<file path="config.mk">
export PLATFORM = asap7
export DESIGN_NAME = qpsk_link_stream
export DESIGN_NICKNAME = d
export VERILOG_FILES = /design/src/rtl/qpsk_link_stream.sv
export SDC_FILE = /design/constraint.sdc
export NUM_CORES = 1
export LEC_CHECK = 0
export BUFFER_PORTS_ARGS = -buffer_cell BUFx4_ASAP7_75t_R
export CORE_UTILIZATION = 45
export CORNER = TC
export DETAILED_ROUTE_END_ITERATION = 6
export GPL_TIMING_DRIVEN = 0
export PLACE_DENSITY = 0.7
export SETUP_SLACK_MARGIN = 2.0
export SLEW_MARGIN = 10
export SYNTH_ARGS = -nofsm -noshare
export SYNTH_HDL_FRONTEND = slang
export SYNTH_SLANG_ARGS = --single-unit
</file>
<file path="constraint.sdc">
# times in ps, capacitances in fF
create_clock -name clk -period 330 [get_ports clk]
set_clock_uncertainty 10 [all_clocks]
set_input_delay 49.5 -clock clk [delete_from_list [all_inputs] [get_ports clk]]
set_output_delay 49.5 -clock clk [all_outputs]
set_load 0.5 [all_outputs]
</file>
<file path="src/rtl/qpsk_link_stream.sv">
// qpsk_link_stream: clocked QPSK modem loopback model.
//   Accepts a DATA_W-bit word (in_valid/in_ready), emits it as DATA_W/2 QPSK
//   symbols (MSB pair first, one per clock) on i_sym/q_sym/sym_valid, adds
//   noise_i/noise_q with saturation, delays by CHAN_LAT registers, slices on
//   sign and reassembles the word on out_data (out_valid/out_ready).
//   busy is high whenever a word is in flight.
// Optional: define QPSK_LINK_ERRCNT_EN to add err_cnt[15:0], a saturating
//   count of output words that differ from the transmitted word.
// Clock: clk rising edge. Reset: rst_n asynchronous, active low.
module qpsk_link_stream #(
  parameter int unsigned DATA_W   = 20,
  parameter int unsigned IQ_W     = 11,
  parameter int          AMP      = 511,
  parameter int unsigned CHAN_LAT = 2
) (
  input  logic              clk,
  input  logic              rst_n,
  input  logic [DATA_W-1:0] in_data,
  input  logic              in_valid,
  output logic              in_ready,
  input  logic [IQ_W-1:0]   noise_i,
  input  logic [IQ_W-1:0]   noise_q,
  output logic [IQ_W-1:0]   i_sym,
  output logic [IQ_W-1:0]   q_sym,
  output logic              sym_valid,
  output logic [DATA_W-1:0] out_data,
  output logic              out_valid,
  input  logic              out_ready,
  output logic              busy
`ifdef QPSK_LINK_ERRCNT_EN
  ,
  output logic [15:0]       err_cnt
`endif
);

  localparam int unsigned N = DATA_W / 2;
  localparam logic [IQ_W-1:0] AMP_P = IQ_W'(AMP);
  localparam logic [IQ_W-1:0] AMP_N = IQ_W'(-AMP);

  typedef enum logic [1:0] {IDLE, TX, DRAIN, HOLD} state_t;

  state_t            state_q, state_d;
  logic [DATA_W-1:0] word_q, word_d;
  logic [6:0]        cnt_q, cnt_d;
  logic [IQ_W-1:0]   i_sym_q, i_sym_d, q_sym_q, q_sym_d;
  logic              sym_valid_q, sym_valid_d;
  logic [DATA_W-1:0] out_data_q, out_data_d;

  logic [IQ_W-1:0]   chan_i, chan_q;
  logic              chan_vld;
  logic [IQ_W-1:0]   slice_i, slice_q;
  logic              slice_vld;

  function automatic logic [IQ_W-1:0] sat_add(input logic [IQ_W-1:0] a,
                                              input logic [IQ_W-1:0] b);
    logic [IQ_W:0] s;
    s = {a[IQ_W-1], a} + {b[IQ_W-1], b};
    if (s[IQ_W] != s[IQ_W-1])
      sat_add = s[IQ_W] ? {1'b1, {(IQ_W-1){1'b0}}} : {1'b0, {(IQ_W-1){1'b1}}};
    else
      sat_add = s[IQ_W-1:0];
  endfunction

  // Idle channel slots carry zero so noise never reaches the slicer.
  always_comb begin
    chan_vld = sym_valid_q;
    chan_i   = sym_valid_q ? sat_add(i_sym_q, noise_i) : '0;
    chan_q   = sym_valid_q ? sat_add(q_sym_q, noise_q) : '0;
  end

  generate
    if (CHAN_LAT == 0) begin : g_nolat
      assign slice_i   = chan_i;
      assign slice_q   = chan_q;
      assign slice_vld = chan_vld;
    end else begin : g_lat
      logic [CHAN_LAT-1:0][IQ_W-1:0] dly_i_q, dly_i_d, dly_q_q, dly_q_d;
      logic [CHAN_LAT-1:0]           dly_v_q, dly_v_d;

      always_comb begin
        dly_i_d    = dly_i_q;
        dly_q_d    = dly_q_q;
        dly_v_d    = dly_v_q;
        dly_i_d[0] = chan_i;
        dly_q_d[0] = chan_q;
        dly_v_d[0] = chan_vld;
        for (int unsigned s = 1; s < CHAN_LAT; s++) begin
          dly_i_d[s] = dly_i_q[s-1];
          dly_q_d[s] = dly_q_q[s-1];
          dly_v_d[s] = dly_v_q[s-1];
        end
      end

      always_ff @(posedge clk or negedge rst_n) begin
        if (!rst_n) begin
          dly_i_q <= '0;
          dly_q_q <= '0;
          dly_v_q <= '0;
        end else begin
          dly_i_q <= dly_i_d;
          dly_q_q <= dly_q_d;
          dly_v_q <= dly_v_d;
        end
      end

      assign slice_i   = dly_i_q[CHAN_LAT-1];
      assign slice_q   = dly_q_q[CHAN_LAT-1];
      assign slice_vld = dly_v_q[CHAN_LAT-1];
    end
  endgenerate

`ifdef QPSK_LINK_ERRCNT_EN
  logic [DATA_W-1:0] tx_word_q, tx_word_d;
  logic [15:0]       err_cnt_q, err_cnt_d;
`endif

  always_comb begin
    state_d     = state_q;
    word_d      = word_q;
    cnt_d       = cnt_q;
    i_sym_d     = i_sym_q;
    q_sym_d     = q_sym_q;
    sym_valid_d = sym_valid_q;
    out_data_d  = out_data_q;
`ifdef QPSK_LINK_ERRCNT_EN
    tx_word_d   = tx_word_q;
    err_cnt_d   = err_cnt_q;
`endif

    case (state_q)
      IDLE: begin
        if (in_valid) begin
          // Symbol 0 is loaded on the accepting edge; word_q keeps the rest.
          i_sym_d     = in_data[DATA_W-1] ? AMP_N : AMP_P;
          q_sym_d     = in_data[DATA_W-2] ? AMP_N : AMP_P;
          sym_valid_d = 1'b1;
          word_d      = in_data << 2;
          cnt_d       = 7'd1;
          state_d     = TX;
`ifdef QPSK_LINK_ERRCNT_EN
          tx_word_d   = in_data;
`endif
        end
      end
      TX: begin
        if (cnt_q == 7'(N)) begin
          i_sym_d     = '0;
          q_sym_d     = '0;
          sym_valid_d = 1'b0;
          cnt_d       = '0;
          state_d     = (CHAN_LAT == 0) ? HOLD : DRAIN;
        end else begin
          i_sym_d = word_q[DATA_W-1] ? AMP_N : AMP_P;
          q_sym_d = word_q[DATA_W-2] ? AMP_N : AMP_P;
          word_d  = word_q << 2;
          cnt_d   = cnt_q + 7'd1;
        end
      end
      DRAIN: begin
        if (cnt_q == 7'(CHAN_LAT - 1)) begin
          cnt_d   = '0;
          state_d = HOLD;
        end else begin
          cnt_d = cnt_q + 7'd1;
        end
      end
      HOLD: begin
        if (out_ready) begin
          state_d = IDLE;
`ifdef QPSK_LINK_ERRCNT_EN
          if ((out_data_q != tx_word_q) && (err_cnt_q != 16'hFFFF))
            err_cnt_d = err_cnt_q + 16'd1;
`endif
        end
      end
      default: state_d = IDLE;
    endcase

    // Sliced pairs enter at the LSB end so the first pair ends up on top.
    if (slice_vld)
      out_data_d = (out_data_q << 2) |
                   DATA_W'({slice_i[IQ_W-1], slice_q[IQ_W-1]});
  end

  always_ff @(posedge clk or negedge rst_n) begin
    if (!rst_n) begin
      state_q     <= IDLE;
      word_q      <= '0;
      cnt_q       <= '0;
      i_sym_q     <= '0;
      q_sym_q     <= '0;
      sym_valid_q <= 1'b0;
      out_data_q  <= '0;
`ifdef QPSK_LINK_ERRCNT_EN
      tx_word_q   <= '0;
      err_cnt_q   <= '0;
`endif
    end else begin
      state_q     <= state_d;
      word_q      <= word_d;
      cnt_q       <= cnt_d;
      i_sym_q     <= i_sym_d;
      q_sym_q     <= q_sym_d;
      sym_valid_q <= sym_valid_d;
      out_data_q  <= out_data_d;
`ifdef QPSK_LINK_ERRCNT_EN
      tx_word_q   <= tx_word_d;
      err_cnt_q   <= err_cnt_d;
`endif
    end
  end

  assign in_ready  = (state_q == IDLE);
  assign out_valid = (state_q == HOLD);
  assign busy      = (state_q != IDLE);
  assign i_sym     = i_sym_q;
  assign q_sym     = q_sym_q;
  assign sym_valid = sym_valid_q;
  assign out_data  = out_data_q;
`ifdef QPSK_LINK_ERRCNT_EN
  assign err_cnt   = err_cnt_q;
`endif

endmodule

</file>
==> load_flow_metrics.sql, run 1 <==
INSERT INTO impl_metrics (metric_group, metric, value, unit) VALUES
('die', 'design.die.area', '145', 'um^2'),
('critical_path', 'worstSetupPathType', 'flop to output port', ''),
('drt', 'final_routed_wire_length_divided_by_cell_count', '1.61', 'um'),
('critical_path', 'path_max_fanout', '10', ''),
('global_routing', 'gr-total-overflow', '0', ''),
('hold_path', 'min-delay-path-class', 'input port to flop', ''),
('logic_synthesis', 'ys_seq_area_frac', '0.495', ''),
('cts', 'cts_setup_buffers', '0', ''),
('logic_synthesis', 'synthesis.yosys.warnings', '1', ''),
('power', 'power.density', '19700', 'nW/um^2'),
('critical_path', 'worstReg2RegEnd', 'word_q[5]', ''),
('cells_and_area', 'final_nets', '528', ''),
('logic_synthesis', 'synthTopCellsByArea', 'DFFASRHQNx1_ASAP7_75t_R (49%), OA21x2_ASAP7_75t_R (10%), NAND2x1_ASAP7_75t_R (8.3%)', ''),
('run', 'cap_violations', '0', ''),
('cells_and_area', 'areaGrowthSynthToFinish', '34.9', '%'),
('sta', 'achievable-frequency', '3270', 'MHz'),
('drt', 'route.detailed.vias_per_inst', '5.98', ''),
('logic_synthesis', 'yosys_register_bits', '59', ''),
('drt', 'routed.top_layer', 'M5', ''),
('global_routing', 'grt_util_all_layers', '0.0776', ''),
('logic_synthesis', 'async_set_or_reset_flop_fraction_in_the_synthesized_netlist', '1.00', ''),
('cts', 'clk_root_buffer_cell', 'BUFx2_ASAP7_75t_R', ''),
('die', 'initial_utilization', '0.466', ''),
('drt', 'detailroute.wirelength.m3', '418', 'um'),
('logic_synthesis', 'post_synth_most_frequent_cells', 'DFFASRHQNx1_ASAP7_75t_R (59), INVx1_ASAP7_75t_R (45), OA21x2_ASAP7_75t_R (45), NAND2x1_ASAP7_75t_R (43), AO21x1_ASAP7_75t_R (24)', ''),
('drt', 'remaining_drc_errors', '0', ''),
('global_routing', 'grt_max_degree', '60', ''),
('sta', 'tightest_slew', '156', 'ps'),
('sta', 'fin_setup_tns', '0', 'ps'),
('global_routing', 'global_route_wire_length_before_repair', '1490', 'um'),
('place', 'dp.final_hpwl', '686', 'um'),
('drt', 'dr_wl_m4', '83', 'um'),
('cells_and_area', 'final_layout_size_suffix_gt1_frac', '0.421', ''),
('logic_synthesis', 'synth_cells', '319', ''),
('drt', 'first_pass_iteration_count_of_the_detailed_router', '4', ''),
('die', 'die_h', '12.0', 'um'),
('place', 'buffer_ports.inserted', '91', ''),
('cts', 'clk_pin_slew', '35', 'ps'),
('critical_path', 'worstReg2RegStart', 'cnt_q[2]', ''),
('critical_path', 'worst-r2r-setup-slack', '33', 'ps'),
('sta', 'timing.max_slew.rel_slack', '0.513', ''),
('drt', 'postRouteAntennaNets', '0', ''),
('die', 'chipWidth', '12.0', 'um'),
('sta', 'maxSlewViolCount', '0', ''),
('cells_and_area', 'antenna-diode-count', '0', ''),
('power', 'total_leakage_power', '44.6', 'nW'),
('die', 'core_region_area', '97.1', 'um^2'),
('logic_synthesis', 'yosysTopAreaCellShare', '0.495', ''),
('cts', 'cts.repair.resized', '0', ''),
('critical_path', 'worst_ep_required_time', '271', 'ps'),
('sta', 'min_period', '306', 'ps'),
('outcome', 'outcome', 'finished, final reports clean', ''),
('critical_path', 'reg2reg_depth', '6', ''),
('cts', 'clkSinkCount', '59', ''),
('critical_path', 'cp_startpoint_kind', 'flop', ''),
('cts', 'tritoncts.num_buffers', '9', ''),
('hold_path', 'min-delay-start', 'in_data[19]', ''),
('sta', 'min_period_over_period', '0.927', ''),
('cts', 'cts_tree', 'done', ''),
('drt', 'detail_route.wirelength.m2', '331', 'um'),
('hold_path', 'worstHoldPathCells', '4', ''),
('global_routing', 'vias_in_the_first_global_route', '3303', ''),
('drt', 'totalWireLength', '900', 'um'),
('sta', 'holdWs', '4.45', 'ps'),
('logic_synthesis', 'yosysMostFrequentCell', 'DFFASRHQNx1_ASAP7_75t_R', ''),
('logic_synthesis', 'synthesized_area', '45.2', 'um^2'),
('logic_synthesis', 'synth_largest_area_cell', 'DFFASRHQNx1_ASAP7_75t_R', ''),
('drt', 'vias', '3345', ''),
('sta', 'grt_setup_unrepaired', 'false', ''),
('cts', 'worstSkewPairLatency', '64', 'ps'),
('logic_synthesis', 'most_used_flip_flop_cell_after_synthesis', 'DFFASRHQNx1_ASAP7_75t_R', '');
area by class of cell:
type / instances / area share
well taps: 72 / 0.0344
clock buffers: 10 / 0.0141
repair buffers: 94 / 0.156
clock inverters: 6 / 0.0127
flip-flops and latches: 59 / 0.367
tie cells: 59 / 0.0423
plain buffers: 30 / 0.0445
inverters: 46 / 0.0342
multi-input cells: 183 / 0.295
placed cells by master (no fill, tap or decap), types with 4 or more instances in the layout:
master / netlist / final
AND3x1_ASAP7_75t_R: 4 / 4
AND4x1_ASAP7_75t_R: 6 / 6
AO21x1_ASAP7_75t_R: 24 / 24
BUFx2_ASAP7_75t_R: 22 / 34
BUFx4_ASAP7_75t_R: 0 / 91
BUFx6f_ASAP7_75t_R: 4 / 4
DFFASRHQNx1_ASAP7_75t_R: 59 / 59
INVx1_ASAP7_75t_R: 45 / 45
NAND2x1_ASAP7_75t_R: 43 / 43
NOR2x1_ASAP7_75t_R: 16 / 16
OA211x2_ASAP7_75t_R: 5 / 5
OA21x2_ASAP7_75t_R: 45 / 45
OR3x1_ASAP7_75t_R: 7 / 7
OR4x1_ASAP7_75t_R: 6 / 6
TIEHIx1_ASAP7_75t_R: 1 / 59
logic make-up (layout without fill, tap and decap cells):
group / after synthesis / after routing / synth area share
AOI/OAI and AO/OA: 89 / 89 / 0.205
xor gates and xnor gates: 2 / 2 / 0.00709
buffers and inverters: 76 / 186 / 0.106
DFF: 59 / 59 / 0.495
other: 1 / 59 / 0.000967
and+or+nand+nor: 92 / 92 / 0.186
where the power goes:
group | total, mW | leakage, nW | internal [mW] | switching (mW)
sequential | 0.425 | 10.7 | 0.349 | 0.0752
clock | 0.140 | 1.60 | 0.0504 | 0.0899
combinational | 0.635 | 32.3 | 0.375 | 0.260
total | 1.20 | 44.6 | 0.775 | 0.426
how the worst max path moves through the flow:
stage	start	depth (start not counted)	to	slack [ps]
2_1_floorplan	cnt_q[2]	6	word_q[18]	59
3_3_place_gp	cnt_q[2]	6	word_q[8]	45
3_5_place_dp	cnt_q[2]	6	word_q[17]	43
4_1_cts	state_q[1]	4	busy	23
5_1_grt	state_q[1]	4	busy	15
6_report	state_q[1]	4	busy	24
registers in the layout, indices dropped and copies added, names as in the netlist:
name / flops
g_lat.dly_v_q: 2
word_q: 18
out_data: 20
cnt_q: 7
q_sym: 2
slice_i: 1
g_lat.dly_q_d: 1
state_q: 2
sym_valid: 1
slice_q: 1
i_sym: 3
g_lat.dly_i_d: 1
metal layers:
layer / track usage / vias to the layer above
M5: 0.0426 / 0
M4: 0.0266 / 63
M1: - / 1300
M7: 0 / -
M6: 0 / 0
M2: 0.168 / 1786
M3: 0.147 / 196
critical path, stage by stage, from the launching register on:
cell and delay, ps:
DFFASRHQNx1_ASAP7_75t_R 80, BUFx3_ASAP7_75t_R 37, AND2x2_ASAP7_75t_R 31, INVx1_ASAP7_75t_R 12, BUFx4_ASAP7_75t_R 23
stage by stage:
step                      setup WS [ps]  power [mW]  instances  utilization  area, um^2
after floorplan                    59.3       0.861        377            -        47.7
after global placement             45.4        1.07        540        0.609        59.1
after detailed placement           43.3        1.07        540        0.609        59.1
after CTS                          22.5        1.21        559        0.628        61.0
after global routing               14.6        1.25        559        0.628        61.0
final                              24.2        1.20        559        0.628        61.0
Power figures use the tool's default switching activity.
==> run 2, diff against run 1 <==
--- a/config.mk
+++ b/config.mk
@@ -8,6 +8,7 @@
 export BUFFER_PORTS_ARGS = -buffer_cell BUFx4_ASAP7_75t_R
 export CORE_UTILIZATION = 45
 export CORNER = TC
+export CTS_BUF_LIST = BUFx4_ASAP7_75t_R BUFx8_ASAP7_75t_R
 export DETAILED_ROUTE_END_ITERATION = 6
 export GPL_TIMING_DRIVEN = 0
 export PLACE_DENSITY = 0.7
==> load_flow_metrics.sql, run 2 (synthesis results as in run 1) <==
INSERT INTO impl_metrics (metric_group, metric, value, unit) VALUES
('run', 'cap_violations', '0', ''),
('critical_path', 'worstReg2RegStart', 'cnt_q[2]', ''),
('drt', 'first_pass_iteration_count_of_the_detailed_router', '4', ''),
('sta', 'min_period_over_period', '0.913', ''),
('critical_path', 'worst_setup_path_startpoint', 'state_q[1]', ''),
('cells_and_area', 'final_layout_size_suffix_gt1_frac', '0.419', ''),
('die', 'die_h', '12.0', 'um'),
('drt', 'route.detailed.vias_per_inst', '5.98', ''),
('die', 'chipWidth', '12.0', 'um'),
('cts', 'clk_path_buf_depth', '2', ''),
('cells_and_area', 'final_nets', '526', ''),
('cells_and_area', 'antenna-diode-count', '0', ''),
('global_routing', 'gr-total-overflow', '0', ''),
('global_routing', 'grt_max_degree', '60', ''),
('die', 'core_region_area', '97.1', 'um^2'),
('die', 'num_rows', '36', ''),
('cts', 'htree_levels', '3', ''),
('power', 'max-vdd-ir-drop', '0.00652', 'V'),
('critical_path', 'cp_startpoint_kind', 'flop', ''),
('cts', 'tritoncts.num_buffers', '9', ''),
('hold_path', 'min-delay-start', 'in_data[0]', ''),
('sta', 'fin_setup_tns', '0', 'ps'),
('cells_and_area', 'number_of_flip_flops_in_the_largest_register', '20', ''),
('drt', 'totalWireLength', '896', 'um'),
('power', 'power.density', '19900', 'nW/um^2'),
('cts', 'holdBufCountCts', '0', ''),
('sta', 'achievable-frequency', '3320', 'MHz'),
('cts', 'cts_tree', 'done', ''),
('cells_and_area', 'areaGrowthSynthToFinish', '34.8', '%'),
('critical_path', 'worstSetupEndpointType', 'output port', ''),
('outcome', 'outcome', 'finished, final reports clean', ''),
('place', 'dp.final_hpwl', '686', 'um'),
('sta', 'holdWs', '5.67', 'ps'),
('sta', 'tightest_slew', '153', 'ps'),
('cells_and_area', 'post_layout_nonfiller_instances', '557', ''),
('cts', 'worstSkewPairLatency', '62', 'ps'),
('cells_and_area', 'layout.cells.most_common_list', 'BUFx4_ASAP7_75t_R (100), DFFASRHQNx1_ASAP7_75t_R (59), TIEHIx1_ASAP7_75t_R (59), INVx1_ASAP7_75t_R (45), OA21x2_ASAP7_75t_R (45)', ''),
('sta', 'min_period', '301', 'ps'),
('sta', 'timing.final.setup_violations', '0', ''),
('cts', 'clk_root_buffer_cell', 'BUFx4_ASAP7_75t_R', ''),
('global_routing', 'vias_in_the_first_global_route', '3303', ''),
('die', 'design.die.area', '145', 'um^2'),
('power', 'total_leakage_power', '44.7', 'nW'),
('critical_path', 'cp_data_arrival_time', '242', 'ps'),
('hold_path', 'min-delay-path-class', 'input port to flop', ''),
('critical_path', 'path_max_fanout', '10', ''),
('sta', 'grt_setup_unrepaired', 'false', ''),
('cells_and_area', 'layout.cells.most_common', 'BUFx4_ASAP7_75t_R', ''),
('place', 'buffer_ports.inserted', '91', ''),
('drt', 'postRouteAntennaNets', '0', ''),
('drt', 'remaining_drc_errors', '0', ''),
('critical_path', 'worst_ep_required_time', '271', 'ps'),
('cts', 'cts_setup_buffers', '0', ''),
('drt', 'final_routed_wire_length_divided_by_cell_count', '1.61', 'um'),
('sta', 'timing_hold_violations_final', '0', ''),
('drt', 'vias', '3332', ''),
('cts', 'clk_pin_slew', '22', 'ps'),
('critical_path', 'worstSetupPathType', 'flop to output port', ''),
('die', 'num_io_pins', '92', ''),
('sta', 'timing.max_slew.rel_slack', '0.523', ''),
('die', 'initial_utilization', '0.466', ''),
('cts', 'cts.repair.resized', '0', ''),
('place', 'gp_routability_congestion', '0.515', ''),
('sta', 'maxSlewViolCount', '0', ''),
('drt', 'first_iter_violations', '76', ''),
('global_routing', 'grt_util_all_layers', '0.0777', ''),
('power', 'overall_power_of_the_completed_layout', '1.21', 'mW'),
('cts', 'clkSinkCount', '59', ''),
('global_routing', 'global_route_wire_length_before_repair', '1480', 'um'),
('place', 'dpl.cell_count', '540', '');
==> run 2: layout make-up <==
class,count,area (um^2)
Tap cell,72,2.10
Clock buffer,9,0.919
Sequential cell,59,22.4
Fill cell,527,36.1
Inverter,46,2.08
Timing Repair Buffer,92,9.36
Clock inverter,7,0.831
Buffer,30,2.71
Multi-Input combinational cell,183,18.0
Tie cell,59,2.58
==> run 2: worst max-delay path: stages (launching register included) <==
cell and delay, ps:
DFFASRHQNx1_ASAP7_75t_R 76, BUFx3_ASAP7_75t_R 37, AND2x2_ASAP7_75t_R 31, INVx1_ASAP7_75t_R 11
BUFx4_ASAP7_75t_R 23
==> run 2: worst paths after layout <==
| check | to | slack [ps] | cells past startpoint |
|---|---|---|---|
| max in group asynchronous | state_q[0] | 253 | 2 |
| worst max-delay path | busy | 29 | 4 |
| worst max register to register | word_q[5] | 36 | 6 |
| worst min-delay path | word_q[2] | 6 | 2 |
| min in group asynchronous | out_data[11] | 11 | 2 |
| worst min register to register | slice_q[10] | 36 | 1 |
==> run 2: where the power goes <==
part	internal [mW]	switching (mW)	leakage, nW	total [mW]
combinational	0.375	0.260	32.2	0.635
clock	0.0600	0.0895	1.80	0.149
sequential	0.351	0.0753	10.7	0.426
total	0.785	0.425	44.7	1.21
==> run 2: layer usage <==
metal	vias up	wire length [um]	track usage
M1	1296	-	-
M2	1766	327	0.167
M3	205	415	0.146
M4	65	86	0.0274
M5	0	67	0.0443
M6	0	0	0
M7	-	0	0
==> run 2: stage by stage <==
step / area [um^2] / worst slack, ps / util
final: 61.0 / 28.8 / 0.628
after global routing: 61.0 / 19.9 / 0.628
after CTS: 60.9 / 27.5 / 0.627
after detailed placement: 59.1 / 43.3 / 0.609
after global placement: 59.1 / 45.4 / 0.609
after floorplan: 47.7 / 59.3 / -
==> run 3, diff against run 2 <==
--- a/config.mk
+++ b/config.mk
@@ -6,12 +6,14 @@
 export NUM_CORES = 1
 export LEC_CHECK = 0
 export BUFFER_PORTS_ARGS = -buffer_cell BUFx4_ASAP7_75t_R
-export CORE_UTILIZATION = 45
+export CELL_PAD_IN_SITES_DETAIL_PLACEMENT = 0
+export CELL_PAD_IN_SITES_GLOBAL_PLACEMENT = 2
+export CORE_UTILIZATION = 36
 export CORNER = TC
 export CTS_BUF_LIST = BUFx4_ASAP7_75t_R BUFx8_ASAP7_75t_R
 export DETAILED_ROUTE_END_ITERATION = 6
 export GPL_TIMING_DRIVEN = 0
-export PLACE_DENSITY = 0.7
+export PLACE_DENSITY_LB_ADDON = 0.1
 export SETUP_SLACK_MARGIN = 2.0
 export SLEW_MARGIN = 10
 export SYNTH_ARGS = -nofsm -noshare
==> load_flow_metrics.sql, run 3 (synthesis results as in run 1) <==
INSERT INTO impl_metrics (metric_group, metric, value, unit) VALUES
('outcome', 'outcome', 'finished, final reports clean', ''),
('run', 'cap_violations', '0', ''),
('cts', 'tritoncts.num_buffers', '9', ''),
('critical_path', 'timing.critical_path.max_delay_family', 'flip-flops', ''),
('critical_path', 'worstSetupPathType', 'flop to output port', ''),
('power', 'combinationalPowerShare', '0.522', ''),
('die', 'design.die.area', '174', 'um^2'),
('cells_and_area', 'post_layout_nonfiller_instances', '566', ''),
('die', 'chipWidth', '13.2', 'um'),
('global_routing', 'global_route_wire_length_before_repair', '1550', 'um'),
('power', 'power.share.sequential', '0.349', ''),
('power', 'switching_power', '0.408', 'mW'),
('cells_and_area', 'fillCellCount', '690', ''),
('sta', 'setup_slack', '31.4', 'ps'),
('drt', 'first_iter_violations', '67', ''),
('die', 'initial_utilization', '0.365', ''),
('die', 'num_io_pins', '92', ''),
('power', 'total_leakage_power', '44.9', 'nW'),
('critical_path', 'highest_delay_cell_along_the_critical_path', 'DFFASRHQNx1_ASAP7_75t_R', ''),
('critical_path', 'cp_cell_sequence', 'BUFx3 > AND2x2 > INVx1 > BUFx4', ''),
('cts', 'htree_levels', '3', ''),
('place', 'dp_slack', '40.9', 'ps'),
('power', 'max-vdd-ir-drop', '0.00686', 'V'),
('global_routing', 'gr-total-overflow', '0', ''),
('cts', 'cts.repair.resized', '0', ''),
('critical_path', 'path_max_fanout', '10', ''),
('drt', 'remaining_drc_errors', '0', ''),
('power', 'power.density', '19900', 'nW/um^2'),
('power', 'p_int', '0.812', 'mW'),
('drt', 'vias', '3327', ''),
('sta', 'holdWs', '5.94', 'ps'),
('power', 'switching_part_of_the_total_power', '0.334', ''),
('die', 'die_h', '13.2', 'um'),
('global_routing', 'vias_in_the_first_global_route', '3258', ''),
('cells_and_area', 'areaGrowthSynthToFinish', '35.3', '%'),
('cts', 'clk_pin_slew', '22', 'ps'),
('power', 'power_frac_clock', '0.130', ''),
('critical_path', 'worstSetupEndpointType', 'output port', ''),
('cts', 'cts_setup_buffers', '0', ''),
('place', 'dp.final_hpwl', '702', 'um'),
('sta', 'timing_hold_violations_final', '0', ''),
('sta', 'tightest_slew', '166', 'ps'),
('drt', 'final_routed_wire_length_divided_by_cell_count', '1.64', 'um'),
('critical_path', 'cp_data_arrival_time', '239', 'ps'),
('cells_and_area', 'final_nets', '526', ''),
('drt', 'first_pass_iteration_count_of_the_detailed_router', '2', ''),
('cells_and_area', 'final_layout_size_suffix_gt1_frac', '0.417', ''),
('place', 'buffer_ports.inserted', '91', ''),
('sta', 'maxSlewViolCount', '0', ''),
('drt', 'totalWireLength', '928', 'um'),
('cts', 'cts_tree', 'done', ''),
('sta', 'fin_setup_tns', '0', 'ps'),
('die', 'num_rows', '41', ''),
('sta', 'min_period_over_period', '0.905', ''),
('critical_path', 'worst_ep_required_time', '271', 'ps'),
('drt', 'route.detailed.vias_per_inst', '5.88', ''),
('drt', 'postRouteAntennaNets', '0', ''),
('sta', 'achievable-frequency', '3350', 'MHz'),
('die', 'core_region_area', '124', 'um^2'),
('cells_and_area', 'number_of_flip_flops_in_the_largest_register', '20', ''),
('cells_and_area', 'layout.cells.most_common', 'BUFx4_ASAP7_75t_R', ''),
('cells_and_area', 'layout.cells.most_common_list', 'BUFx4_ASAP7_75t_R (101), DFFASRHQNx1_ASAP7_75t_R (59), TIEHIx1_ASAP7_75t_R (59), INVx1_ASAP7_75t_R (45), OA21x2_ASAP7_75t_R (45)', ''),
('hold_path', 'min-delay-path-class', 'input port to async pin', ''),
('global_routing', 'grt_max_degree', '60', ''),
('sta', 'min_period', '299', 'ps'),
('sta', 'grt_setup_unrepaired', 'false', ''),
('sta', 'timing.max_slew.rel_slack', '0.481', ''),
('cts', 'clk_root_buffer_cell', 'BUFx4_ASAP7_75t_R', ''),
('cts', 'clkSinkCount', '59', ''),
('place', 'dpl.cell_count', '550', ''),
('cts', 'worstSkewPairLatency', '61', 'ps'),
('cells_and_area', 'antenna-diode-count', '0', ''),
('place', 'gp_routability_congestion', '0.518', ''),
('critical_path', 'cp_num_buf_inv', '3', ''),
('global_routing', 'grt_util_all_layers', '0.0685', ''),
('cts', 'clk_path_buf_depth', '2', ''),
('critical_path', 'cp_startpoint_kind', 'flop', ''),
('critical_path', 'cpPeakStageDelay', '74', 'ps'),
('sta', 'timing.final.setup_violations', '0', '');
## run 3: metal layers
layer | vias to the layer above | wire (um) | global-route usage | share of wire
M7 | - | 0 | 0 | 0
M6 | 0 | 0 | 0 | 0
M5 | 0 | 50 | 0.0302 | 0.054
M4 | 71 | 59 | 0.0235 | 0.064
M3 | 169 | 453 | 0.133 | 0.49
M2 | 1792 | 365 | 0.151 | 0.39
M1 | 1295 | - | - | -
## run 3: cell type report
type,instances,area (um^2),area share
Timing Repair Buffer,92,9.36,0.153
Sequential cell,59,22.4,0.366
Multi-Input combinational cell,183,18.0,0.294
Tie cell,59,2.58,0.0422
Clock buffer,13,1.55,0.0253
Tap cell,82,2.39,0.0391
Inverter,46,2.08,0.0341
Buffer,30,2.71,0.0443
Clock inverter,2,0.117,0.00191
## run 3: worst register-to-register path, stage delays in order, from the launching register on
cell and delay [ps]:
DFFASRHQNx1_ASAP7_75t_R 76, AND4x1_ASAP7_75t_R 43, AND4x2_ASAP7_75t_R 47, AO21x1_ASAP7_75t_R 27, BUFx6f_ASAP7_75t_R 24, BUFx6f_ASAP7_75t_R 25, OA21x2_ASAP7_75t_R 24
## run 3: repair_timing
item	CTS	global route
hold buffers	0	1
setup endpoints to repair	0	0
endpoints found under the hold margin	0	7
## run 3: worst paths after layout
path                                    end  cells past startpoint               from  slack, ps
min in group clk                  word_q[3]                      2         in_data[1]          9
worst max-delay path                   busy                      4         state_q[1]         31
max in group asynchronous       out_data[0]                      2              rst_n        250
worst min register to register  slice_i[10]                      1  g_lat.dly_i_d[21]         37
worst min-delay path              word_q[8]                      2              rst_n          6
worst max register to register    word_q[4]                      6           cnt_q[2]         37
## run 3: metrics by stage
stage               total power [mW]  utilization  instance area, um^2
floorplan                      0.861            -                 47.7
global placement                1.07        0.480                 59.4
detailed placement              1.07        0.480                 59.4
CTS                             1.23        0.494                 61.1
global route                    1.27        0.494                 61.2
finish                          1.22        0.494                 61.2
## run 3: power by group through the flow
stage	combinational (mW)	clock, mW	sequential (mW)
finish	0.636	0.158	0.426
global route	0.673	0.169	0.433
CTS	0.644	0.162	0.427
detailed placement	0.642	0	0.432
global placement	0.640	0	0.432
floorplan	0.437	0	0.424
